`config.mk`:
```
export PLATFORM = ihp-sg13g2
export DESIGN_NAME = pcie_dispatch
export DESIGN_NICKNAME = d
export VERILOG_FILES = /design/src/rtl/pcie_dispatch_pkg.sv /design/src/rtl/pcie_dispatch_credit.sv /design/src/rtl/pcie_dispatch.sv
export SDC_FILE = /design/constraint.sdc
export NUM_CORES = 1
export LEC_CHECK = 0
export BUFFER_PORTS_ARGS = -buffer_cell sg13g2_buf_4
export CORE_MARGIN = 20
export CORE_UTILIZATION = 40
export CTS_CLUSTER_SIZE = 5
export DETAILED_ROUTE_END_ITERATION = 10
export GPL_TIMING_DRIVEN = 0
export PLACE_DENSITY_LB_ADDON = 0.12
export SYNTH_ARGS = -nofsm -noshare
export SYNTH_HDL_FRONTEND = slang
export SYNTH_SLANG_ARGS = --single-unit
```
`constraint.sdc`:
```
create_clock -name clk -period 1.9 [get_ports clk]
set_input_delay 0.285 -clock clk [delete_from_list [all_inputs] [get_ports clk]]
set_output_delay 0.285 -clock clk [all_outputs]
set_load 0.01 [all_outputs]
```
`src/rtl/pcie_dispatch_pkg.sv`:
```
// Shared NoC definitions: flit field offsets and destination-index mapping
// used by the PCIe dispatcher and the PE-side blocks.
package pcie_dispatch_pkg;

   // Width of the in-flight flit counter exposed on o_outstanding.
   localparam int CNT_W = 8;

   // Flit layout, MSB to LSB: {x, y, seq, payload}; payload starts at bit 0.
   function automatic int seq_lsb(input int data_width);
      return data_width;
   endfunction

   function automatic int y_lsb(input int data_width, input int pck_num);
      return data_width + pck_num;
   endfunction

   function automatic int x_lsb(input int data_width, input int pck_num, input int y_size);
      return data_width + pck_num + y_size;
   endfunction

   // Linear node index to mesh column / row.
   function automatic int idx_to_x(input int idx, input int cols);
      return idx % cols;
   endfunction

   function automatic int idx_to_y(input int idx, input int cols);
      return idx / cols;
   endfunction

   // Next destination: walks 1..nodes-1 and skips node 0 (the PCIe bridge).
   function automatic int next_idx(input int idx, input int nodes);
      return (idx >= nodes - 1) ? 1 : idx + 1;
   endfunction

endpackage

```
`src/rtl/pcie_dispatch_credit.sv`:
```
// Outstanding-flit counter: counts accepted flits not yet answered by a
// returned DCT result, and flags when the in-flight limit is reached.
module dispatch_credit
   import pcie_dispatch_pkg::*;
#(
   parameter int MAX_OUT = 16
) (
   input  logic             clk,
   input  logic             rstn,
   input  logic             inc_i,
   input  logic             dec_i,
   output logic [CNT_W-1:0] count_o,
   output logic             full_o
);

   logic [CNT_W-1:0] count_q, count_d;
   logic             dec_eff;

   // A returned result with nothing in flight cannot belong to any flit.
   assign dec_eff = dec_i && (count_q != '0);

   // Next count: a simultaneous accept and return cancel out.
   always_comb begin
      // NOTE: default first so every path assigns count_d and no latch is inferred.
      count_d = count_q;
      unique case ({inc_i, dec_eff})
         2'b10:   count_d = count_q + 1'b1;
         2'b01:   count_d = count_q - 1'b1;
         default: count_d = count_q;
      endcase
   end

   // Counter register.
   always_ff @(posedge clk or negedge rstn) begin
      // NOTE: non-blocking assignments keep register updates order-independent.
      if (!rstn) count_q <= '0;
      else       count_q <= count_d;
   end

   assign count_o = count_q;
   assign full_o  = (count_q >= CNT_W'(MAX_OUT));

endmodule

```
`src/rtl/pcie_dispatch.sv`:
```
// PCIe-to-NoC dispatcher: stamps each PCIe payload word with a round-robin
// PE destination and a sequence number, presents it through a single
// output register, and throttles input by the number of flits in flight.
module pcie_dispatch
   import pcie_dispatch_pkg::*;
#(
   parameter int X           = 8,
   parameter int Y           = 8,
   parameter int pck_num     = 12,
   parameter int data_width  = 256,
   parameter int x_size      = $clog2(X),
   parameter int y_size      = $clog2(Y),
   parameter int total_width = x_size + y_size + pck_num + data_width,
   parameter int MAX_OUT     = 16
) (
   input  logic                   clk,
   input  logic                   rstn,
   input  logic                   i_valid,
   input  logic [data_width-1:0]  i_data,
   output logic                   o_ready,
   output logic                   o_valid,
   output logic [total_width-1:0] o_data,
   input  logic                   i_ready,
   input  logic                   i_done,
   output logic [CNT_W-1:0]       o_outstanding
);

   localparam int NODES   = X * Y;
   localparam int IDX_W   = $clog2(NODES);
   localparam int SEQ_LSB = seq_lsb(data_width);
   localparam int Y_LSB   = y_lsb(data_width, pck_num);
   localparam int X_LSB   = x_lsb(data_width, pck_num, y_size);

   logic                   valid_q, valid_d;
   logic [total_width-1:0] data_q, data_d;
   logic [IDX_W-1:0]       idx_q, idx_d;
   logic [pck_num-1:0]     seq_q, seq_d;
   logic                   full;
   logic                   accept;

   // Ready depends only on registered state and i_ready; held low in reset.
   assign o_ready = rstn && (!valid_q || i_ready) && !full;
   assign accept  = i_valid && o_ready;

   dispatch_credit #(
      .MAX_OUT (MAX_OUT)
   ) u_credit (
      .clk     (clk),
      .rstn    (rstn),
      .inc_i   (accept),
      .dec_i   (i_done),
      .count_o (o_outstanding),
      .full_o  (full)
   );

   // Next flit: load on accept, otherwise drop valid once downstream takes it.
   always_comb begin
      valid_d = valid_q;
      data_d  = data_q;
      idx_d   = idx_q;
      seq_d   = seq_q;
      if (accept) begin
         valid_d                        = 1'b1;
         data_d[data_width-1:0]         = i_data;
         data_d[SEQ_LSB +: pck_num]     = seq_q;
         data_d[Y_LSB +: y_size]        = y_size'(idx_to_y(int'(idx_q), X));
         data_d[X_LSB +: x_size]        = x_size'(idx_to_x(int'(idx_q), X));
         idx_d                          = IDX_W'(next_idx(int'(idx_q), NODES));
         seq_d                          = seq_q + 1'b1;
      end else if (i_ready) begin
         valid_d = 1'b0;
      end
   end

   // Output register and destination / sequence counters.
   always_ff @(posedge clk or negedge rstn) begin
      if (!rstn) begin
         valid_q <= 1'b0;
         // NOTE: the wide payload register is reset only because o_data must read 0 in reset.
         data_q  <= '0;
         idx_q   <= IDX_W'(1);
         seq_q   <= '0;
      end else begin
         valid_q <= valid_d;
         data_q  <= data_d;
         idx_q   <= idx_d;
         seq_q   <= seq_d;
      end
   end

   assign o_valid = valid_q;
   assign o_data  = data_q;

endmodule

```
==> run metrics, run 1 <==
status finished, violations left; failing checks max-fanout violations; fraction of layout cells with a size suffix above 1 46.8%; largest fanout on the critical path 8; fin area 34000 sq um; TritonCTS clock tree built; FP Rows 61; RSZ-0062 raised after global routing no; first-pass GRT wire length around 80 mm; DP HPWL between 40 and 50 mm; Arrival @ worst endpoint 2.01 ns; crit path max-delay cell type nand3_1; Syn Nets roughly 1000; CTS Hold Buffers Added 0; Worst Skew 0.00671 ns; WP buf/inv 11; worst path required time 2.16 ns; Synth cell types 31; top-area cell type share of the netlist area 67.7%; total number of vias around 8300; post-layout util between 60% and 70%; number of global-route vias before repair 9452; H-tree levels 4; Crit path max-delay family buffers and inverters; Final Hold Fails 0; Worst Setup EP o_data[122]; pre-CTS WS -1.28 ns; nets about 1700; ranking of synthesized cells by area dfrbpq_1 (68%), mux2_1 (23%), buf_16 (2.1%), buf_4 (1.4%), xnor2_1 (1.0%); Pre-antenna DRT Iters 4; antenna violations before repair 0; Reg2Reg Setup Slack 0.19 ns; Die Area approximately 75000 sq um; antenna-violating nets left 0; CP startpoint rstn; FMAX 0.574 GHz; Skew-Pair Late Insertion Delay 0.39 ns; footprint of the multi-input gates 6110 sq um; CP Depth 14; PortBufs 544; total CTS buffers 78; DR vias/cell between 5 and 6; CTS root buf buf_8; period utilization approximately nine tenths; Synth warnings 1; Critical Path End Type register; type of the most critical hold path in -> reg; R2R Path Start u_credit.count_o[6]; CP peak stage delay 0.16 ns; CP most frequent cell buf_4; routability cong. 0.636; DRC errors left 0; Fill cells between 2000 and 2500; post-synthesis sequential area ratio roughly 68%; Pleak 1620 nW; max-cap violations 0; register area 14700 sq um; ant diodes 0; Critical Path Start Type input port; endpoints failing setup 0; post-placement cell area 30300 sq um; Initial Util 40.5%; synthesis-to-layout area growth 56.3%; Setup WS post-layout 0.157 ns; max-fanout violation count 1; power per standard cell area 853 nW/um^2; number of synthesized register bits about 300; initial DRC count 353; Die X roughly 270 um; chip height 273 um; Power Total 29.0 mW; Critical Path, Cell by Cell buf_4 -> buf_4 -> buf_4 -> and2_1 -> buf_1 -> nand3_1 -> buf_2 -> buf_8 -> buf_4 -> buf_16 -> buf_4 -> buf_16 -> buf_2 -> mux2_1; Worst-path clk slew about 0.020 ns; Max rail drop VDD 11000 uV; overall routing resource usage 9.81%; Rel. slew slack 88.4%; reg2reg end o_data[122]; WL final 57.4 mm; Worst R2R Path Depth 10; Slew Limit Fails 0; Tap Count 0; Syn Area/Cell 29.7 sq um; largest net degree at the start of global routing 17; gr ovfl total 0; clk sink count between 300 and 400; post-synth top area cell dfrbpq_1; total negative slack 0 ns; Worst-Margin Slew 0.291 ns; number of primary I/O pins 545; Mapped Cells roughly 730; Post-Syn Area ~22000 sq um; CTS Buffer Depth 3; Period minus WS final 1.74 ns; WL per Instance 39.6 um; Placeable Area 53700 sq um; Hold Path Depth 2; kind of critical path in -> reg
## power breakdown
| part | internal [mW] | switching [mW] |
|---|---|---|
| clock | 6.17 | 2.38 |
| sequential | 12.5 | 1.04 |
| combinational | 4.42 | 2.55 |
| total | 23.0 | 5.98 |
## worst min-delay path by stage
stage,start,end
after global placement,seq_q[11],seq_q[11]
after global routing,i_data[173],o_data[173]
after floorplan,seq_q[11],seq_q[11]
after CTS,i_data[173],o_data[173]
after detailed placement,idx_q[1],idx_q[1]
final,i_data[26],o_data[26]
## layer usage
layer	GRT usage [%]	vias to the layer above	routed length, um
Metal4	0	0	724
Metal1	-	4281	-
Metal3	17.4	99	28100
Metal2	22.3	3963	28500
Metal5	0	-	0
## cells in the mapped netlist (all sizes together)
library cell,count
xnor2,15
xor2,2
and2,3
nand2,15
a22oi,1
nand2b,2
nand4,9
nor4,3
mux2,272
and3,2
nor2b,3
or4,2
and4,3
nor2,11
nor3,8
inv,6
a221oi,4
a21oi,4
buf,43
o21ai,11
a21o,4
dfrbpq,301
nand3,6
or2,2
## state kept, by name, summed over array words and instances, names as in the netlist
signal	count
o_valid	1
o_data	274
idx_q	6
u_credit.count_o	8
seq_q	12
## cells in the final DEF, fill, tap and decap left out, drive strengths merged
cell	Yosys	layout
buf	43	757
dfrbpq	301	301
mux2	272	272
nand2	15	15
xnor2	15	15
o21ai	11	11
nor2	11	11
nand4	9	9
nor3	8	8
inv	6	7
nand3	6	6
a21o	4	4
a21oi	4	4
a221oi	4	4
and2	3	3
nor2b	3	3
and4	3	3
nor4	3	3
nand2b	2	2
and3	2	2
or4	2	2
xor2	2	2
or2	2	2
a22oi	1	1
## stage by stage
| step | cells | hold WS (ns) |
|---|---|---|
| after floorplan | 732 | 0.260 |
| after global placement | 1276 | 0.275 |
| after detailed placement | 1364 | 0.281 |
| after CTS | 1447 | 0.0458 |
| after global routing | 1447 | 0.0402 |
| final | 1447 | 0.0895 |
## what timing repair did
item                                   4_1_cts  5_1_grt
setup endpoints to repair                  210       62
endpoints found under the hold margin        0        0
gates cloned                                 0        0
resized for setup                           14        2
setup buffers                                1        0
pin swaps                                    1        0
## cell type report
type / count / area share (%)
Sequential cell: 301 / 43.3
Clock inverter: 1 / 0.0160
Multi-Input combinational cell: 382 / 17.9
Buffer: 43 / 2.59
Inverter: 6 / 0.0960
Timing Repair Buffer: 632 / 25.2
Clock buffer: 82 / 10.8
## worst register-to-register path, stage by stage, from the launching register on
cell	delay (ns)
dfrbpq_1	0.22
nor4_2	0.21
nand3_1	0.17
buf_2	0.13
buf_8	0.08
buf_4	0.11
buf_16	0.09
buf_4	0.16
buf_16	0.12
buf_2	0.14
mux2_1	0.16
## kinds of logic after synthesis
kind of cell,after synthesis,synth area share (%)
and+or+nand+nor,69,3.07
muxes,272,22.7
AOI/OAI and AO/OA,24,1.18
DFF,301,67.7
xor gates and xnor gates,17,1.13
buffers and inverters,49,4.20
Note: power is estimated with default switching activity, not from simulation.
==> run 2, diff against run 1 <==
- ABC_AREA: not set -> 1
- CTS_BUF_LIST: not set -> sg13g2_buf_4 sg13g2_buf_8
==> run metrics, run 2 <==
total number of vias 8164; max-fanout violation count 1; number of synthesized register bits about 300; endpoints failing setup 0; worst path required time 2.10 ns; fraction of layout cells with a size suffix above 1 between 40% and 50%; Largest register FFs between 200 and 300; DP HPWL around 47 mm; Synth warnings 1; type of the most critical hold path in -> reg; WL final 56.4 mm; RSZ-0062 raised after global routing no; CTS root buf buf_8; commonest non-fill, non-tap cell in the layout buf_4; Post-CTS Setup Bufs 0; Finished Layout Cells about 1500; commonest cells in the netlist dfrbpq_1 (301), mux2_1 (264), buf_1 (31); Worst Skew about 0.0062 ns; Initial Util 40.7%; Worst-Margin Slew 0.287 ns; pre-CTS WS -0.986 ns; Resized cells post-CTS 29; chip height 270 um; Power Total 24.5 mW; Final Hold Fails 0; synthesis-to-layout area growth 49.9%; Placed Cells approximately 1400; Fill cells 2429; number of global-route vias before repair 9317; FP Rows 60; Die Area 72900 sq um; clk sink count 301; CTS Hold Buffers Added 0; post-synth top area cell dfrbpq_1; WL per Instance 38.6 um; Mapped Cells 750; Slew Limit Fails 0; Setup WS post-layout about 0.15 ns; Critical Path Start Type input port; footprint of the multi-input gates 6000 sq um; kind of critical path in -> reg; Critical Path End Type register; PortBufs 544; register area 14700 sq um; Synth Flop Type dfrbpq_1; most frequent cell after synthesis dfrbpq_1; initial DRC count between 300 and 400; status finished, violations left; Worst-path clk slew 0.03 ns; post-placement cell area 29700 sq um; Pre-antenna DRT Iters 4; Post-Syn Area 21200 sq um; Syn Nets 1011; Skew-Pair Late Insertion Delay 0.32 ns; Synth cell types 26; Pleak 1600 nW; DRC errors left 0; TritonCTS clock tree built; largest fanout on the critical path 8; Hold WS 0.153 ns; most frequent cells in the layout buf_4 (553), dfrbpq_1 (301), mux2_1 (264); overall routing resource usage under 10%; CTS Buffer Depth 3; Rel. slew slack 88.6%; fin area between 30000 and 40000 sq um; largest net degree at the start of global routing 17; ranking of synthesized cells by area dfrbpq_1 (70%), mux2_1 (23%), buf_1 (1.1%), xnor2_1 (1.0%), nand2_1 (0.96%); antenna-violating nets left 0; period utilization 91.9%; Tap Count 0; Die X 270 um; post-layout util 61.0%; post-synthesis sequential area ratio a little over two thirds; total negative slack 0 ns; top-area cell type share of the netlist area 69.7%; Period minus WS final approximately 1.7 ns; Syn Area/Cell 28.2 sq um; Max rail drop VDD 10800 uV; FMAX 0.573 GHz; gr ovfl total 0; DR vias/cell roughly 5.6; H-tree levels 4; ant diodes 0; Placeable Area 52000 sq um; failing checks max-fanout violations; nets 1721; total CTS buffers 78; antenna violations before repair 0; number of primary I/O pins 545; Arrival @ worst endpoint 1.94 ns; power per standard cell area 772 nW/um^2; routability cong. ~0.63; max-cap violations 0; first-pass GRT wire length a little under 80 mm
run 2: cell types whose count changed after synthesis, moves of 7 or more:
cell / change
buf_4: -20
nor2_1: +7
mux2_1: -8
buf_16: -10
nand2_1: +13
nor3_1: -7
inv_1: +13
nand4_1: -7
buf_1: +23
run 2: layout make-up:
class / instances / area share, %
flip-flops and latches: 301 / 46.5
multi-input cells: 390 / 18.9
plain buffers: 35 / 0.898
clock inverters: 1 / 0.0172
repair buffers: 630 / 27.1
inverters: 24 / 0.452
clock buffers: 82 / 6.10
run 2: final timing paths:
| check | startpoint | to | slack (ns) | cells past startpoint |
|---|---|---|---|---|
| worst max-delay path | rstn | o_data[127] | 0.15 | 13 |
| worst min-delay path | i_data[173] | o_data[173] | 0.15 | 2 |
| worst max register to register | u_credit.count_o[5] | o_data[127] | 0.21 | 12 |
| worst min register to register | idx_q[4] | idx_q[4] | 0.29 | 1 |
| max in group asynchronous | rstn | o_data[243] | 0.75 | 5 |
| min in group asynchronous | rstn | o_data[188] | 0.33 | 2 |
run 2: power by group:
| group | total (mW) | internal, mW | switching (mW) |
|---|---|---|---|
| Clock | 4.99 | 3.16 | 1.83 |
| Sequential | 13.1 | 12.2 | 0.959 |
| Combinational | 6.38 | 3.99 | 2.39 |
run 2: layer usage:
layer | global-route usage (%) | up-vias | part of all wire (%) | wire length (um)
Metal3 | 17.1 | 43 | 48 | 27100
Metal2 | 23.2 | 3843 | 52 | 29100
Metal1 | - | 4278 | - | -
Metal5 | 0 | - | 0 | 0
Metal4 | 0 | 0 | 0.45 | 254
run 2: cells by family (layout without fill, tap and decap cells):
logic type / count (synthesis) / count (layout) / synth area share, %
buffers and inverters: 59 / 772 / 2.01
xor gates and xnor gates: 20 / 20 / 1.37
DFF: 301 / 301 / 69.7
muxes: 264 / 264 / 22.6
and+or+nand+nor: 82 / 82 / 3.25
AOI/OAI and AO/OA: 24 / 24 / 1.10
run 2: worst max-delay path, stage by stage:
cell and delay [ns]:
buf_4 0.12, buf_2 0.13, buf_4 0.14, nor2b_2 0.13, nand3_1 0.09, buf_4 0.10, buf_2 0.09, buf_4 0.12
buf_2 0.12, buf_2 0.15, buf_1 0.13, buf_2 0.16, mux2_1 0.17
==> run 3, diff against run 2 <==
- CORE_ASPECT_RATIO: not set -> 1.2
==> run metrics, run 3 (same netlist as run 2, synthesis figures left out) <==
status finished, violations left; failing checks max-fanout violations; Logic pwr share 26.0%; total number of vias 8169; Critical Path End Type register; FP Rows 65; period utilization 91.1%; Post-CTS Setup Bufs 0; max-cap violations 0; Rel. slew slack 89.7%; Pleak 1560 nW; DRC errors left 0; post-layout util 61.6%; H-tree levels 4; Initial Util 41.1%; register area around 15000 sq um; reg2reg end o_data[164]; Die X 250 um; most frequent cells in the layout buf_4 (557), dfrbpq_1 (301), mux2_1 (264); Final Hold Fails 0; sequential share of power about 54%; Tap Count 0; CP startpoint rstn; total negative slack 0 ns; CTS root buf buf_8; synthesis-to-layout area growth 49.9%; Placed Cells 1379; TritonCTS clock tree built; number of global-route vias before repair between 9000 and 10000; Fill cells 2424; initial DRC count 297; footprint of the multi-input gates around 6000 sq um; antenna violations before repair 0; nets 1718; Worst-path clk slew ~0.030 ns; Critical Path Start Type input port; fraction of layout cells with a size suffix above 1 46.3%; clk sink count roughly 300; max-fanout violation count 1; R2R Path Start u_credit.count_o[5]; Placeable Area ~52000 sq um; endpoints failing setup 0; Clock power frac 20.4%; first-pass GRT wire length 80.5 mm; Worst Setup EP o_data[104]; DR vias/cell 5.60; Max rail drop VDD 9660 uV; power per standard cell area 773 nW/um^2; routability cong. 0.621; Reg2Reg Setup Slack 0.22 ns; overall routing resource usage 10.2%; antenna-violating nets left 0; FMAX 0.578 GHz; gr ovfl total 0; Slew Limit Fails 0; DP HPWL between 40 and 50 mm; Pre-antenna DRT Iters 4; commonest non-fill, non-tap cell in the layout buf_4; Arrival @ worst endpoint about 1.9 ns; Hold WS 0.153 ns; WL per Instance roughly 40 um; worst path required time 2.09 ns; type of the most critical hold path in -> reg; WL final 58.0 mm; Internal just under 20 mW; Finished Layout Cells 1460; ant diodes 0; Worst Skew between 0.007 and 0.008 ns; Switching Fraction between 20% and 30%; RSZ-0062 raised after global routing no; Worst R2R Path Depth 12; kind of critical path in -> reg; chip height 292 um; Period minus WS final 1.73 ns; Die Area between 70000 and 80000 sq um; total CTS buffers 78; CTS Buffer Depth 3; largest fanout on the critical path 8; Largest register FFs 274; largest net degree at the start of global routing 17; Skew-Pair Late Insertion Delay 0.32 ns; Worst-Margin Slew between 0.2 and 0.3 ns; number of primary I/O pins 545; PortBufs 544; Psw 5.21 mW
-- run 3: cell count changes in the layout (fill, tap and decap cells not counted), sizes merged --
cell / before / now
buf: 747 / 744
-- run 3: how the worst min path moves through the flow --
stage | slack, ns | from | to | cells past startpoint
finish | 0.15 | i_data[43] | o_data[43] | 2
global route | 0.11 | i_data[43] | o_data[43] | 2
CTS | 0.12 | i_data[100] | o_data[100] | 2
detailed placement | 0.28 | o_data[265] | o_data[265] | 2
global placement | 0.28 | idx_q[3] | idx_q[3] | 1
floorplan | 0.27 | idx_q[4] | idx_q[4] | 1
-- run 3: what timing repair did --
action	in CTS	in global routing
endpoints found under the setup margin	296	174
resized for setup	37	5
hold buffers	0	0
-- run 3: layout make-up --
class	instances	area share, %
inverters	24	0.452
clock inverters	1	0.0172
clock buffers	82	6.10
plain buffers	35	0.903
multi-input cells	390	18.9
repair buffers	627	27.1
flip-flops and latches	301	46.5
-- run 3: metrics by stage --
stage	cell area (sq um)	setup slack [ns]	total power [mW]
6_report	31700	0.170	24.5
5_1_grt	31700	0.0114	25.4
4_1_cts	31700	0.0202	24.7
3_5_place_dp	29700	-1.09	19.6
3_3_place_gp	29100	-1.62	19.5
2_1_floorplan	21200	0.544	15.3
-- run 3: power by group through the flow --
stage	clock network, mW	logic, mW	registers [mW]
after floorplan	0	1.79	13.5
after global routing	5.32	6.79	13.3
after global placement	0	6.35	13.2
after CTS	5.06	6.47	13.2
after detailed placement	0	6.43	13.2
final	5.01	6.38	13.1
-- run 3: worst max-delay path, stage by stage --
cell and delay, ns:
buf_4 0.11, buf_4 0.14, buf_4 0.14, nor2b_2 0.13
nand3_1 0.09, buf_4 0.10, buf_2 0.11, buf_4 0.12
buf_2 0.12, buf_2 0.15, buf_1 0.12, buf_2 0.15
mux2_1 0.16
-- run 3: layer usage --
metal	track usage, %	routed length [um]	part of all wire (%)	up-vias
Metal2	23.2	28800	50	3850
Metal5	0	0	0	-
Metal1	-	-	-	4269
Metal3	17.9	28700	50	50
Metal4	0.0772	393	0.68	0
